--- src/rtl/debounce_filter.sv ---
// ----------------------------------------------------------------------------
// debounce_filter
//
// Synchronizes a raw, possibly bouncing input level and only passes a level
// change to dout after it has been seen on DEBOUNCE_CYCLES consecutive
// synchronized samples. Shorter pulses are rejected.
//
// Parameters:
//   SYNC_STAGES     - synchronizer flops on din (>= 2)
//   DEBOUNCE_CYCLES - consecutive stable samples required to accept a change (>= 1)
//
// Ports:
//   clk      in   sole clock, rising edge
//   reset    in   asynchronous, active-high reset
//   din      in   raw level, asynchronous to clk
//   dout     out  debounced, registered level
//   settling out  high while a candidate level change is being qualified
// ----------------------------------------------------------------------------
module debounce_filter #(
   parameter int unsigned SYNC_STAGES     = 2,
   parameter int unsigned DEBOUNCE_CYCLES = 4
) (
   input  logic clk,
   input  logic reset,
   input  logic din,
   output logic dout,
   output logic settling
);

   localparam int unsigned CntW = $clog2(DEBOUNCE_CYCLES + 1);
   localparam logic [CntW-1:0] CntLast = CntW'(DEBOUNCE_CYCLES - 1);

   typedef enum logic [1:0] {
      StStableLo,
      StWaitHi,
      StStableHi,
      StWaitLo
   } state_e;

   logic [SYNC_STAGES-1:0] sync_q;
   logic                   s;
   state_e                 state_q, state_d;
   logic [CntW-1:0]        cnt_q, cnt_d;
   logic                   dout_q, settling_q;

   // Synchronizer chain; only the last stage is used downstream.
   always_ff @(posedge clk or posedge reset) begin
      if (reset) begin
         sync_q <= '0;
      end else begin
         sync_q <= {sync_q[SYNC_STAGES-2:0], din};
      end
   end

   assign s = sync_q[SYNC_STAGES-1];

   always_comb begin
      state_d = state_q;
      cnt_d   = cnt_q;
      unique case (state_q)
         StStableLo: begin
            cnt_d = '0;
            if (s) begin
               // A single required sample qualifies on the very first edge.
               if (DEBOUNCE_CYCLES == 1) begin
                  state_d = StStableHi;
               end else begin
                  state_d = StWaitHi;
                  cnt_d   = CntW'(1);
               end
            end
         end
         StWaitHi: begin
            if (!s) begin
               state_d = StStableLo;
               cnt_d   = '0;
            end else if (cnt_q == CntLast) begin
               state_d = StStableHi;
               cnt_d   = '0;
            end else begin
               cnt_d = cnt_q + CntW'(1);
            end
         end
         StStableHi: begin
            cnt_d = '0;
            if (!s) begin
               if (DEBOUNCE_CYCLES == 1) begin
                  state_d = StStableLo;
               end else begin
                  state_d = StWaitLo;
                  cnt_d   = CntW'(1);
               end
            end
         end
         StWaitLo: begin
            if (s) begin
               state_d = StStableHi;
               cnt_d   = '0;
            end else if (cnt_q == CntLast) begin
               state_d = StStableLo;
               cnt_d   = '0;
            end else begin
               cnt_d = cnt_q + CntW'(1);
            end
         end
         default: begin
            state_d = StStableLo;
            cnt_d   = '0;
         end
      endcase
   end

   // Outputs are decoded from the next state so they line up with it in flops.
   always_ff @(posedge clk or posedge reset) begin
      if (reset) begin
         state_q    <= StStableLo;
         cnt_q      <= '0;
         dout_q     <= 1'b0;
         settling_q <= 1'b0;
      end else begin
         state_q    <= state_d;
         cnt_q      <= cnt_d;
         dout_q     <= (state_d == StStableHi) || (state_d == StWaitLo);
         settling_q <= (state_d == StWaitHi) || (state_d == StWaitLo);
      end
   end

   assign dout     = dout_q;
   assign settling = settling_q;

endmodule

--- config.mk ---
export PLATFORM = ihp-sg13g2
export DESIGN_NAME = debounce_filter
export DESIGN_NICKNAME = d
export VERILOG_FILES = /design/src/rtl/debounce_filter.sv
export SDC_FILE = /design/constraint.sdc
export NUM_CORES = 1
export LEC_CHECK = 0
export ABC_AREA = 1
export BUFFER_PORTS_ARGS = -buffer_cell sg13g2_buf_2
export CELL_PAD_IN_SITES_DETAIL_PLACEMENT = 1
export CELL_PAD_IN_SITES_GLOBAL_PLACEMENT = 1
export CORE_AREA = 24 24 87 90
export CTS_BUF_LIST = sg13g2_buf_4
export CTS_CLUSTER_SIZE = 4
export DETAILED_ROUTE_END_ITERATION = 8
export DIE_AREA = 0 0 111 114
export PLACE_DENSITY = 0.31
export SLEW_MARGIN = 20
export SYNTH_ARGS = -nofsm -noshare
export SYNTH_HDL_FRONTEND = slang
export SYNTH_SLANG_ARGS = --single-unit
export TNS_END_PERCENT = 30
--- constraint.sdc ---
create_clock -name clk -period 1.4 [get_ports clk]
set_input_delay 0.07 -clock clk [delete_from_list [all_inputs] [get_ports clk]]
set_output_delay 0.07 -clock clk [all_outputs]
set_load 0.01 [all_outputs]
==> impl_results.html, run 1 <==
<table>
<tr><th>Metric</th><th>Value</th></tr>
<tr><th colspan="2">Outcome</th></tr>
<tr><td>Run status</td><td>completed</td></tr>
<tr><th colspan="2">Floorplanning</th></tr>
<tr><td>Boundary Pins</td><td>5</td></tr>
<tr><td>Inserted tap cell count</td><td>0</td></tr>
<tr><td>Row cnt</td><td>16</td></tr>
<tr><td>Area of the die</td><td>around 0.013 mm²</td></tr>
<tr><td>Height of the die</td><td>between 100 and 150 µm</td></tr>
<tr><td>Initial Utilization</td><td>between 10% and 20%</td></tr>
<tr><td>Die width</td><td>about 110 µm</td></tr>
<tr><td>Std-Cell Core Area</td><td>around 0.0038 mm²</td></tr>
<tr><th colspan="2">Logic synthesis</th></tr>
<tr><td>Register area share after synthesis</td><td>between 60% and 70%</td></tr>
<tr><td>Post-synthesis cell type with the largest combined area</td><td>sg13g2_dfrbpq_1</td></tr>
<tr><td>Synth Area per Inst</td><td>18.5 µm²</td></tr>
<tr><td>Largest cells by area after synthesis</td><td>sg13g2_dfrbpq_1, sg13g2_nand2_1, sg13g2_nor2_1</td></tr>
<tr><td>Cell count after synthesis</td><td>27</td></tr>
<tr><td>Total standard cell area after synthesis</td><td>about 500 µm²</td></tr>
<tr><td>Count of unique library cells instantiated by Yosys</td><td>9</td></tr>
<tr><td>Yosys warns</td><td>1</td></tr>
<tr><td>Net count of the mapped netlist</td><td>30</td></tr>
<tr><td>Area share of the largest cell type after synthesis</td><td>about two thirds</td></tr>
<tr><td>Flops &amp; latches, synth</td><td>7</td></tr>
<tr><th colspan="2">Routing</th></tr>
<tr><td>Post-detailed-routing wire length</td><td>824 µm</td></tr>
<tr><td>Wire length per cell</td><td>about 23 µm</td></tr>
<tr><td>Antenna-violating nets left</td><td>0</td></tr>
<tr><td>Number of remaining DRC errors</td><td>0</td></tr>
<tr><td>Sum of Metal4 wire segment lengths after detailed routing</td><td>approximately 10 µm</td></tr>
<tr><td>Metal2 layer wirelength in the final routing</td><td>approximately 510 µm</td></tr>
<tr><td>Vias per inst</td><td>4.78</td></tr>
<tr><td>Count of vias placed by the detailed router</td><td>~170</td></tr>
<tr><td>Metal3 wirelength from detailed routing</td><td>309 µm</td></tr>
<tr><td>Starting DRT DRC Count</td><td>4</td></tr>
<tr><td>Count of TritonRoute iterations in the first routing pass</td><td>3</td></tr>
<tr><th colspan="2">Cells and area</th></tr>
<tr><td>Layout filler cell count</td><td>about 290</td></tr>
<tr><td>Non-Filler Instances</td><td>36</td></tr>
<tr><td>Storage element area</td><td>343 µm²</td></tr>
<tr><td>Net total in the final layout</td><td>40</td></tr>
<tr><td>Diodes inserted</td><td>0</td></tr>
<tr><td>Final design instance area without fill</td><td>602 µm²</td></tr>
<tr><td>Area of the multi-input gates</td><td>between 100 and 150 µm²</td></tr>
<tr><td>Growth of design area from synthesis to finish</td><td>20.3%</td></tr>
<tr><td>Ratio of cells with drive above 1 in the final layout</td><td>27.8%</td></tr>
<tr><td>Commonest cells after routing, fill and taps aside</td><td>sg13g2_nand2_1, sg13g2_dfrbpq_1, sg13g2_nor2_1, sg13g2_inv_1, sg13g2_buf_2</td></tr>
<tr><th colspan="2">Worst setup path</th></tr>
<tr><td>Crit path DAT</td><td>between 600 and 700 ps</td></tr>
<tr><td>Slowest CP cell</td><td>sg13g2_dfrbpq_1</td></tr>
<tr><td>Data required time of the critical path</td><td>around 1400 ps</td></tr>
<tr><td>Cell breakdown of the critical path</td><td>xnor2_1, nor3_1</td></tr>
<tr><td>Max FO, Critical Path</td><td>4</td></tr>
<tr><td>Worst Reg-to-Reg Cells</td><td>2</td></tr>
<tr><td>Longest individual stage delay on the worst path</td><td>roughly 190 ps</td></tr>
<tr><td>Start-to-end type of the worst setup path</td><td>register to register</td></tr>
<tr><td>Origin of the critical flop-to-flop path</td><td>dout</td></tr>
<tr><td>RR Endpoint</td><td>cnt_q[1]</td></tr>
<tr><td>Element type at the critical path end</td><td>register</td></tr>
<tr><td>Type of element launching the critical path</td><td>register</td></tr>
<tr><td>CP top delay family</td><td>flip-flops</td></tr>
<tr><td>Sum of buffers and inverters on the critical path</td><td>0</td></tr>
<tr><td>Worst reg2reg setup slack</td><td>810 ps</td></tr>
<tr><th colspan="2">Placed design</th></tr>
<tr><td>Final RePlAce weighted congestion</td><td>0.453</td></tr>
<tr><td>Inst Count DP</td><td>31</td></tr>
<tr><td>Placement-stage cell area</td><td>537 µm²</td></tr>
<tr><td>Number of input and output port buffers inserted</td><td>4</td></tr>
<tr><th colspan="2">Flow run</th></tr>
<tr><td>Count of maximum capacitance violations</td><td>0</td></tr>
<tr><th colspan="2">STA</th></tr>
<tr><td>Max-Slew Margin vs Limit</td><td>92.1%</td></tr>
<tr><td>Setup violations, final</td><td>0</td></tr>
<tr><td>Pins over their fanout limit</td><td>0</td></tr>
<tr><td>Slew at the pin closest to its max-slew limit</td><td>198 ps</td></tr>
<tr><td>Max Transition Viols Final</td><td>0</td></tr>
<tr><td>Final worst path period share</td><td>around 42%</td></tr>
<tr><td>Final Hold Fails</td><td>0</td></tr>
<tr><td>Unrepaired setup endpoints after global routing</td><td>no</td></tr>
<tr><td>Setup tns final</td><td>0 ps</td></tr>
<tr><td>Maximum clock skew at final layout</td><td>just over 2 ps</td></tr>
<tr><td>Highest Clock Rate</td><td>1680 MHz</td></tr>
<tr><td>Time the worst path needs with I/O delays and setup</td><td>594 ps</td></tr>
<tr><th colspan="2">Clock tree</th></tr>
<tr><td>Total CTS buffers</td><td>3</td></tr>
<tr><td>CTS sink count</td><td>7</td></tr>
<tr><td>Post-CTS resize count</td><td>0</td></tr>
<tr><td>Worst skew pair latency</td><td>160 ps</td></tr>
<tr><td>Maximum count of clock buffers along a single path</td><td>2</td></tr>
<tr><td>Clock Tree Root</td><td>sg13g2_buf_4</td></tr>
<tr><td>Number of H-tree branching levels</td><td>1</td></tr>
<tr><td>Clock-pin transition on the worst setup and hold timing paths</td><td>~40 ps</td></tr>
<tr><td>TritonCTS clock tree</td><td>built</td></tr>
<tr><th colspan="2">Global route</th></tr>
<tr><td>Top Usage Layer GRT</td><td>Metal2</td></tr>
<tr><td>Initial antenna violation count</td><td>0</td></tr>
<tr><td>Global route overflow</td><td>0</td></tr>
<tr><td>Number of global-route vias before repair</td><td>199</td></tr>
<tr><td>Metal4 global-route usage</td><td>0%</td></tr>
<tr><td>Global-route usage over all layers</td><td>1.08%</td></tr>
<tr><td>Pin count of the biggest net entering global routing</td><td>8</td></tr>
<tr><td>Metal3 demand-to-capacity share in global routing</td><td>1.56%</td></tr>
<tr><td>First-pass GRT wire length</td><td>around 1.3 mm</td></tr>
<tr><td>Metal2 GRT Util</td><td>2.93%</td></tr>
<tr><th colspan="2">Min path</th></tr>
<tr><td>Launch point of the worst hold path</td><td>sync_q[0]</td></tr>
<tr><td>Endpoint of the worst hold-timing path</td><td>sync_q[1]</td></tr>
<tr><td>Min-Delay Path Class</td><td>register to register</td></tr>
<tr><td>Hold depth</td><td>0</td></tr>
<tr><th colspan="2">Power and ir drop</th></tr>
<tr><td>Power per cell area</td><td>~1000 mW/mm²</td></tr>
<tr><td>Lkg Pwr</td><td>198 nW</td></tr>
<tr><td>Peak supply drop</td><td>roughly 2.2 mV</td></tr>
</table>
==> per-layer routing <==
| metal | vias up | share of wire [%] |
|---|---|---|
| Metal2 | 66 | 61 |
| Metal5 | - | 0 |
| Metal4 | 0 | 1.2 |
| Metal1 | 104 | - |
| Metal3 | 2 | 38 |
==> registers in the layout, summed over array words and instances, names as in the netlist <==
| signal | cells |
|---|---|
| cnt_q | 3 |
| dout | 1 |
| state_q | 1 |
| sync_q | 2 |
==> worst max path at each step <==
| stage | from | end | cells after the start |
|---|---|---|---|
| 6_report | dout | cnt_q[1] | 2 |
| 5_1_grt | dout | cnt_q[1] | 2 |
| 4_1_cts | dout | cnt_q[1] | 2 |
| 3_5_place_dp | dout | cnt_q[1] | 2 |
| 3_3_place_gp | state_q[0] | dout | 5 |
| 2_1_floorplan | state_q[0] | dout | 5 |
==> what timing repair did <==
item | in CTS | in global routing
hold buffers | 1 | 0
setup endpoints to repair | 0 | 0
endpoints found under the hold margin | 1 | 0
setup buffers | 0 | 0
==> cell type report <==
| type | instances | area share, % |
|---|---|---|
| clock buffers | 3 | 7.23 |
| clock inverters | 1 | 0.904 |
| inverters | 4 | 3.92 |
| multi-input cells | 16 | 22.3 |
| flip-flops and latches | 7 | 56.9 |
| repair buffers | 5 | 8.73 |
==> through the flow <==
stage	utilization (%)	total power, W	setup slack, ps	hold slack (ps)
after floorplan	-	0.000436	852	102
after global placement	14.1	0.000487	815	164
after detailed placement	14.1	0.000485	801	162
after CTS	15.8	0.000618	786	199
after global routing	15.8	0.000642	734	203
final	15.8	0.000608	806	197
==> logic make-up after synthesis <==
logic type | share of synthesized area [%]
and+or+nand+nor | 23.9
xor gates and xnor gates | 2.90
buffers and inverters | 4.71
DFF | 68.5
==> where the power goes <==
| group | switching, W | total (W) | internal [W] |
|---|---|---|---|
| clock network | 0.0000488 | 0.000129 | 0.0000804 |
| registers | 0.0000286 | 0.000373 | 0.000345 |
| logic | 0.0000610 | 0.000106 | 0.0000445 |
| total | 0.000138 | 0.000608 | 0.000469 |
==> cell usage after synthesis <==
master and instances:
sg13g2_nor2_2 1, sg13g2_dfrbpq_1 7, sg13g2_inv_1 3, sg13g2_nand2_1 7, sg13g2_nand2_2 1, sg13g2_nor2_1 4, sg13g2_xnor2_1 1, sg13g2_nor3_1 2
sg13g2_inv_2 1
Power figures use the tool's default switching activity.
==> run 2, diff against run 1 <==
--- a/config.mk
+++ b/config.mk
@@ -5,7 +5,7 @@
 export SDC_FILE = /design/constraint.sdc
 export NUM_CORES = 1
 export LEC_CHECK = 0
-export ABC_AREA = 1
+export ABC_AREA = 0
 export BUFFER_PORTS_ARGS = -buffer_cell sg13g2_buf_2
 export CELL_PAD_IN_SITES_DETAIL_PLACEMENT = 1
 export CELL_PAD_IN_SITES_GLOBAL_PLACEMENT = 1
@@ -14,7 +14,7 @@
 export CTS_CLUSTER_SIZE = 4
 export DETAILED_ROUTE_END_ITERATION = 8
 export DIE_AREA = 0 0 111 114
-export PLACE_DENSITY = 0.31
+export PLACE_DENSITY = 0.3
 export SLEW_MARGIN = 20
 export SYNTH_ARGS = -nofsm -noshare
 export SYNTH_HDL_FRONTEND = slang
==> constraint.sdc (replaced) <==
create_clock -name clk -period 0.8 [get_ports clk]
set_input_delay 0.04 -clock clk [delete_from_list [all_inputs] [get_ports clk]]
set_output_delay 0.04 -clock clk [all_outputs]
set_load 0.01 [all_outputs]
==> impl_results.html, run 2 <==
<table>
<tr><th>Metric</th><th>Value</th></tr>
<tr><th colspan="2">STA</th></tr>
<tr><td>Time the worst path needs with I/O delays and setup</td><td>725 ps (+131 ps)</td></tr>
<tr><td>Pins over their fanout limit</td><td>0 (unchanged)</td></tr>
<tr><td>Final Hold Fails</td><td>0 (unchanged)</td></tr>
<tr><td>Max-Slew Margin vs Limit</td><td>92.4% (+0.26 points)</td></tr>
<tr><td>Highest Clock Rate</td><td>1380 MHz (-18%)</td></tr>
<tr><td>Setup violations, final</td><td>0 (unchanged)</td></tr>
<tr><td>Final worst path period share</td><td>90.6% (+48 points)</td></tr>
<tr><td>Maximum clock skew at final layout</td><td>2.34 ps (+0.270 ps)</td></tr>
<tr><td>Slew at the pin closest to its max-slew limit</td><td>191 ps (-6.47 ps)</td></tr>
<tr><td>Setup tns final</td><td>0 ps (unchanged)</td></tr>
<tr><td>Worst Slack Setup Final</td><td>75.4 ps (-731 ps)</td></tr>
<tr><td>Unrepaired setup endpoints after global routing</td><td>no</td></tr>
<tr><td>Max Transition Viols Final</td><td>0 (unchanged)</td></tr>
<tr><th colspan="2">Cells and area</th></tr>
<tr><td>Diodes inserted</td><td>0 (unchanged)</td></tr>
<tr><td>Commonest cells after routing, fill and taps aside</td><td>sg13g2_dfrbpq_1, sg13g2_buf_2, sg13g2_buf_4</td></tr>
<tr><td>Net total in the final layout</td><td>32 (-20%)</td></tr>
<tr><td>Non-Filler Instances</td><td>28 (-22%)</td></tr>
<tr><td>Layout filler cell count</td><td>291 (-0.68%)</td></tr>
<tr><td>Final design instance area without fill</td><td>588 µm² (-2.4%)</td></tr>
<tr><td>Register with the most flip-flops</td><td>cnt_q</td></tr>
<tr><td>Ratio of cells with drive above 1 in the final layout</td><td>28.6% (+0.79 points)</td></tr>
<tr><td>Growth of design area from synthesis to finish</td><td>20.9%</td></tr>
<tr><td>Largest registers</td><td>cnt_q: 3 flops, sync_q: 2 flops</td></tr>
<tr><td>Max reg flops</td><td>3 (unchanged)</td></tr>
<tr><td>Most common cell after layout, fill and taps aside</td><td>sg13g2_dfrbpq_1</td></tr>
<tr><th colspan="2">Flow run</th></tr>
<tr><td>Count of maximum capacitance violations</td><td>0 (unchanged)</td></tr>
<tr><th colspan="2">Clock tree</th></tr>
<tr><td>Number of H-tree branching levels</td><td>1 (unchanged)</td></tr>
<tr><td>Clock-pin transition on the worst setup and hold timing paths</td><td>30 ps (about the same)</td></tr>
<tr><td>Maximum count of clock buffers along a single path</td><td>2 (unchanged)</td></tr>
<tr><td>CTS sink count</td><td>7 (unchanged)</td></tr>
<tr><td>Number of setup buffers added after CTS</td><td>0 (unchanged)</td></tr>
<tr><td>Total CTS buffers</td><td>3 (unchanged)</td></tr>
<tr><td>Post-CTS resize count</td><td>0 (unchanged)</td></tr>
<tr><td>TritonCTS clock tree</td><td>built</td></tr>
<tr><td>Worst skew pair latency</td><td>160 ps (about the same)</td></tr>
<tr><td>Clock Tree Root</td><td>sg13g2_buf_4</td></tr>
<tr><th colspan="2">Routing</th></tr>
<tr><td>Antenna-violating nets left</td><td>0 (unchanged)</td></tr>
<tr><td>Count of vias placed by the detailed router</td><td>160 (-7.0%)</td></tr>
<tr><td>Number of remaining DRC errors</td><td>0 (unchanged)</td></tr>
<tr><td>Wire length per cell</td><td>29.5 µm (+29%)</td></tr>
<tr><td>Post-detailed-routing wire length</td><td>825 µm (+0.12%)</td></tr>
<tr><td>Starting DRT DRC Count</td><td>6 (+2)</td></tr>
<tr><td>Vias per inst</td><td>5.71 (+20%)</td></tr>
<tr><td>Count of TritonRoute iterations in the first routing pass</td><td>4 (+1)</td></tr>
<tr><th colspan="2">Logic synthesis</th></tr>
<tr><td>Synth Area per Inst</td><td>25.6 µm² (+38%)</td></tr>
<tr><td>Net count of the mapped netlist</td><td>22 (-27%)</td></tr>
<tr><td>Total standard cell area after synthesis</td><td>486 µm² (-2.9%)</td></tr>
<tr><td>Count of unique library cells instantiated by Yosys</td><td>10 (+1)</td></tr>
<tr><td>Synth Flop Type</td><td>sg13g2_dfrbpq_1</td></tr>
<tr><td>Top cell types by occurrence after synthesis</td><td>sg13g2_dfrbpq_1, sg13g2_a21oi_1, sg13g2_and3_1, sg13g2_xor2_1</td></tr>
<tr><td>Area share of the largest cell type after synthesis</td><td>70.5% (+2.0 points)</td></tr>
<tr><td>Cell count after synthesis</td><td>19 (-30%)</td></tr>
<tr><td>Flops &amp; latches, synth</td><td>7 (unchanged)</td></tr>
<tr><td>Count leader, synth</td><td>sg13g2_dfrbpq_1</td></tr>
<tr><td>Largest cells by area after synthesis</td><td>sg13g2_dfrbpq_1, sg13g2_xor2_1, sg13g2_and3_1</td></tr>
<tr><td>Yosys warns</td><td>1 (unchanged)</td></tr>
<tr><td>Register area share after synthesis</td><td>70.5% (+2.0 points)</td></tr>
<tr><td>Post-synthesis cell type with the largest combined area</td><td>sg13g2_dfrbpq_1</td></tr>
<tr><th colspan="2">Floorplanning</th></tr>
<tr><td>Height of the die</td><td>114 µm (unchanged)</td></tr>
<tr><td>Die width</td><td>111 µm (unchanged)</td></tr>
<tr><td>Inserted tap cell count</td><td>0 (unchanged)</td></tr>
<tr><td>Row cnt</td><td>16 (unchanged)</td></tr>
<tr><td>Area of the die</td><td>0.0127 mm² (unchanged)</td></tr>
<tr><td>Std-Cell Core Area</td><td>0.00380 mm² (unchanged)</td></tr>
<tr><td>Initial Utilization</td><td>12.8% (-0.38 points)</td></tr>
<tr><td>Boundary Pins</td><td>5 (unchanged)</td></tr>
<tr><th colspan="2">Worst setup path</th></tr>
<tr><td>Start-to-end type of the worst setup path</td><td>register to register</td></tr>
<tr><td>Crit path DAT</td><td>770 ps (+150 ps)</td></tr>
<tr><td>Type of element launching the critical path</td><td>register</td></tr>
<tr><td>Element type at the critical path end</td><td>register</td></tr>
<tr><td>Origin of the critical flop-to-flop path</td><td>state_q[0]</td></tr>
<tr><td>Max FO, Critical Path</td><td>5 (+1)</td></tr>
<tr><td>Worst reg2reg setup slack</td><td>80 ps (-730 ps)</td></tr>
<tr><td>Data required time of the critical path</td><td>840 ps (-580 ps)</td></tr>
<tr><td>Critical path launch point</td><td>state_q[0]</td></tr>
<tr><th colspan="2">Placed design</th></tr>
<tr><td>Place WS</td><td>84.9 ps (-716 ps)</td></tr>
<tr><td>Inst Count DP</td><td>23 (-26%)</td></tr>
<tr><td>Number of input and output port buffers inserted</td><td>4 (unchanged)</td></tr>
<tr><td>Final RePlAce weighted congestion</td><td>0.460 (+1.5%)</td></tr>
<tr><td>Post-DP HPWL</td><td>644 µm</td></tr>
<tr><td>Placement-stage cell area</td><td>523 µm² (-2.7%)</td></tr>
<tr><th colspan="2">Power and ir drop</th></tr>
<tr><td>Peak supply drop</td><td>0.951 mV (-57%)</td></tr>
<tr><td>Lkg Pwr</td><td>200 nW (+1.2%)</td></tr>
<tr><td>Power per cell area</td><td>1800 mW/mm² (+78%)</td></tr>
<tr><th colspan="2">Global route</th></tr>
<tr><td>First-pass GRT wire length</td><td>1.37 mm (+6.2%)</td></tr>
<tr><td>Number of global-route vias before repair</td><td>204 (+2.5%)</td></tr>
<tr><td>Top Usage Layer GRT</td><td>Metal2</td></tr>
<tr><td>Pin count of the biggest net entering global routing</td><td>8 (unchanged)</td></tr>
<tr><td>Metal4 global-route usage</td><td>0% (unchanged)</td></tr>
<tr><td>Metal2 GRT Util</td><td>3.43% (+0.50 points)</td></tr>
<tr><td>Metal3 demand-to-capacity share in global routing</td><td>1.56% (unchanged)</td></tr>
<tr><td>Global-route usage over all layers</td><td>1.18% (+0.11 points)</td></tr>
<tr><td>Initial antenna violation count</td><td>0 (unchanged)</td></tr>
<tr><td>Global route overflow</td><td>0 (unchanged)</td></tr>
<tr><th colspan="2">Min path</th></tr>
<tr><td>Launch point of the worst hold path</td><td>sync_q[0]</td></tr>
<tr><td>Min-Delay Path Class</td><td>register to register</td></tr>
<tr><th colspan="2">Outcome</th></tr>
<tr><td>Run status</td><td>completed</td></tr>
</table>
## run 2: final cells by class
class                           instances  area [µm²]  area share (%)
Clock buffer                            3        43.5            7.41
Clock inverter                          1        5.44           0.926
Inverter                                2        16.3            2.78
Multi-Input combinational cell         10         127            21.6
Sequential cell                         7         343            58.3
Timing Repair Buffer                    5        52.6            8.95
## run 2: through the flow
stage                     hold WS [ps]  utilization (%)  total power (W)
after floorplan                   72.2                -         0.000752
after CTS                          197             15.5          0.00107
final                              195             15.5          0.00106
after global placement             132             13.7         0.000821
after global routing               203             15.5          0.00112
after detailed placement           133             13.7         0.000834
## run 2: path summary, 6_finish.rpt
path / endpoint / cells past startpoint
hold reg to reg: sync_q[1] / 0
setup reg to reg: dout / 2
max in group asynchronous: state_q[0] / 2
hold / removal: sync_q[1] / 0
min in group asynchronous: cnt_q[0] / 2
setup / recovery: dout / 2
## run 2: worst max-delay path: stages (launching register included)
cell	delay, ps
sg13g2_dfrbpq_1	230
sg13g2_and4_1	210
sg13g2_mux2_1	170
## run 2: cell families (layout without fill, tap and decap cells)
group           count (synthesis)  in the layout  synth area share, %
compound gates                  2              2                 3.73
xor+xnor                        3              3                 8.96
buf+inv                         2             11                 3.36
mux                             1              1                 3.73
flops                           7              7                 70.5
simple gates                    4              4                 9.70
## run 2: where the power goes
| group | switching [W] | internal (W) | total [W] |
|---|---|---|---|
| sequential | 0.0000735 | 0.000605 | 0.000679 |
| clock | 0.0000842 | 0.000141 | 0.000225 |
| combinational | 0.0000647 | 0.0000867 | 0.000151 |
## run 2: per-layer routing
| layer | vias to the layer above | part of all wire (%) | wire [µm] |
|---|---|---|---|
| Metal1 | 86 | - | - |
| Metal2 | 72 | 65 | 540 |
| Metal4 | 0 | 0.48 | 4 |
| Metal3 | 2 | 34 | 280 |
| Metal5 | - | 0 | 0 |
## run 2: what timing repair did
action                     in CTS  in global routing
hold buffers                    1                  0
hold endpoints to repair        1                  0
setup endpoints to repair       0                  0
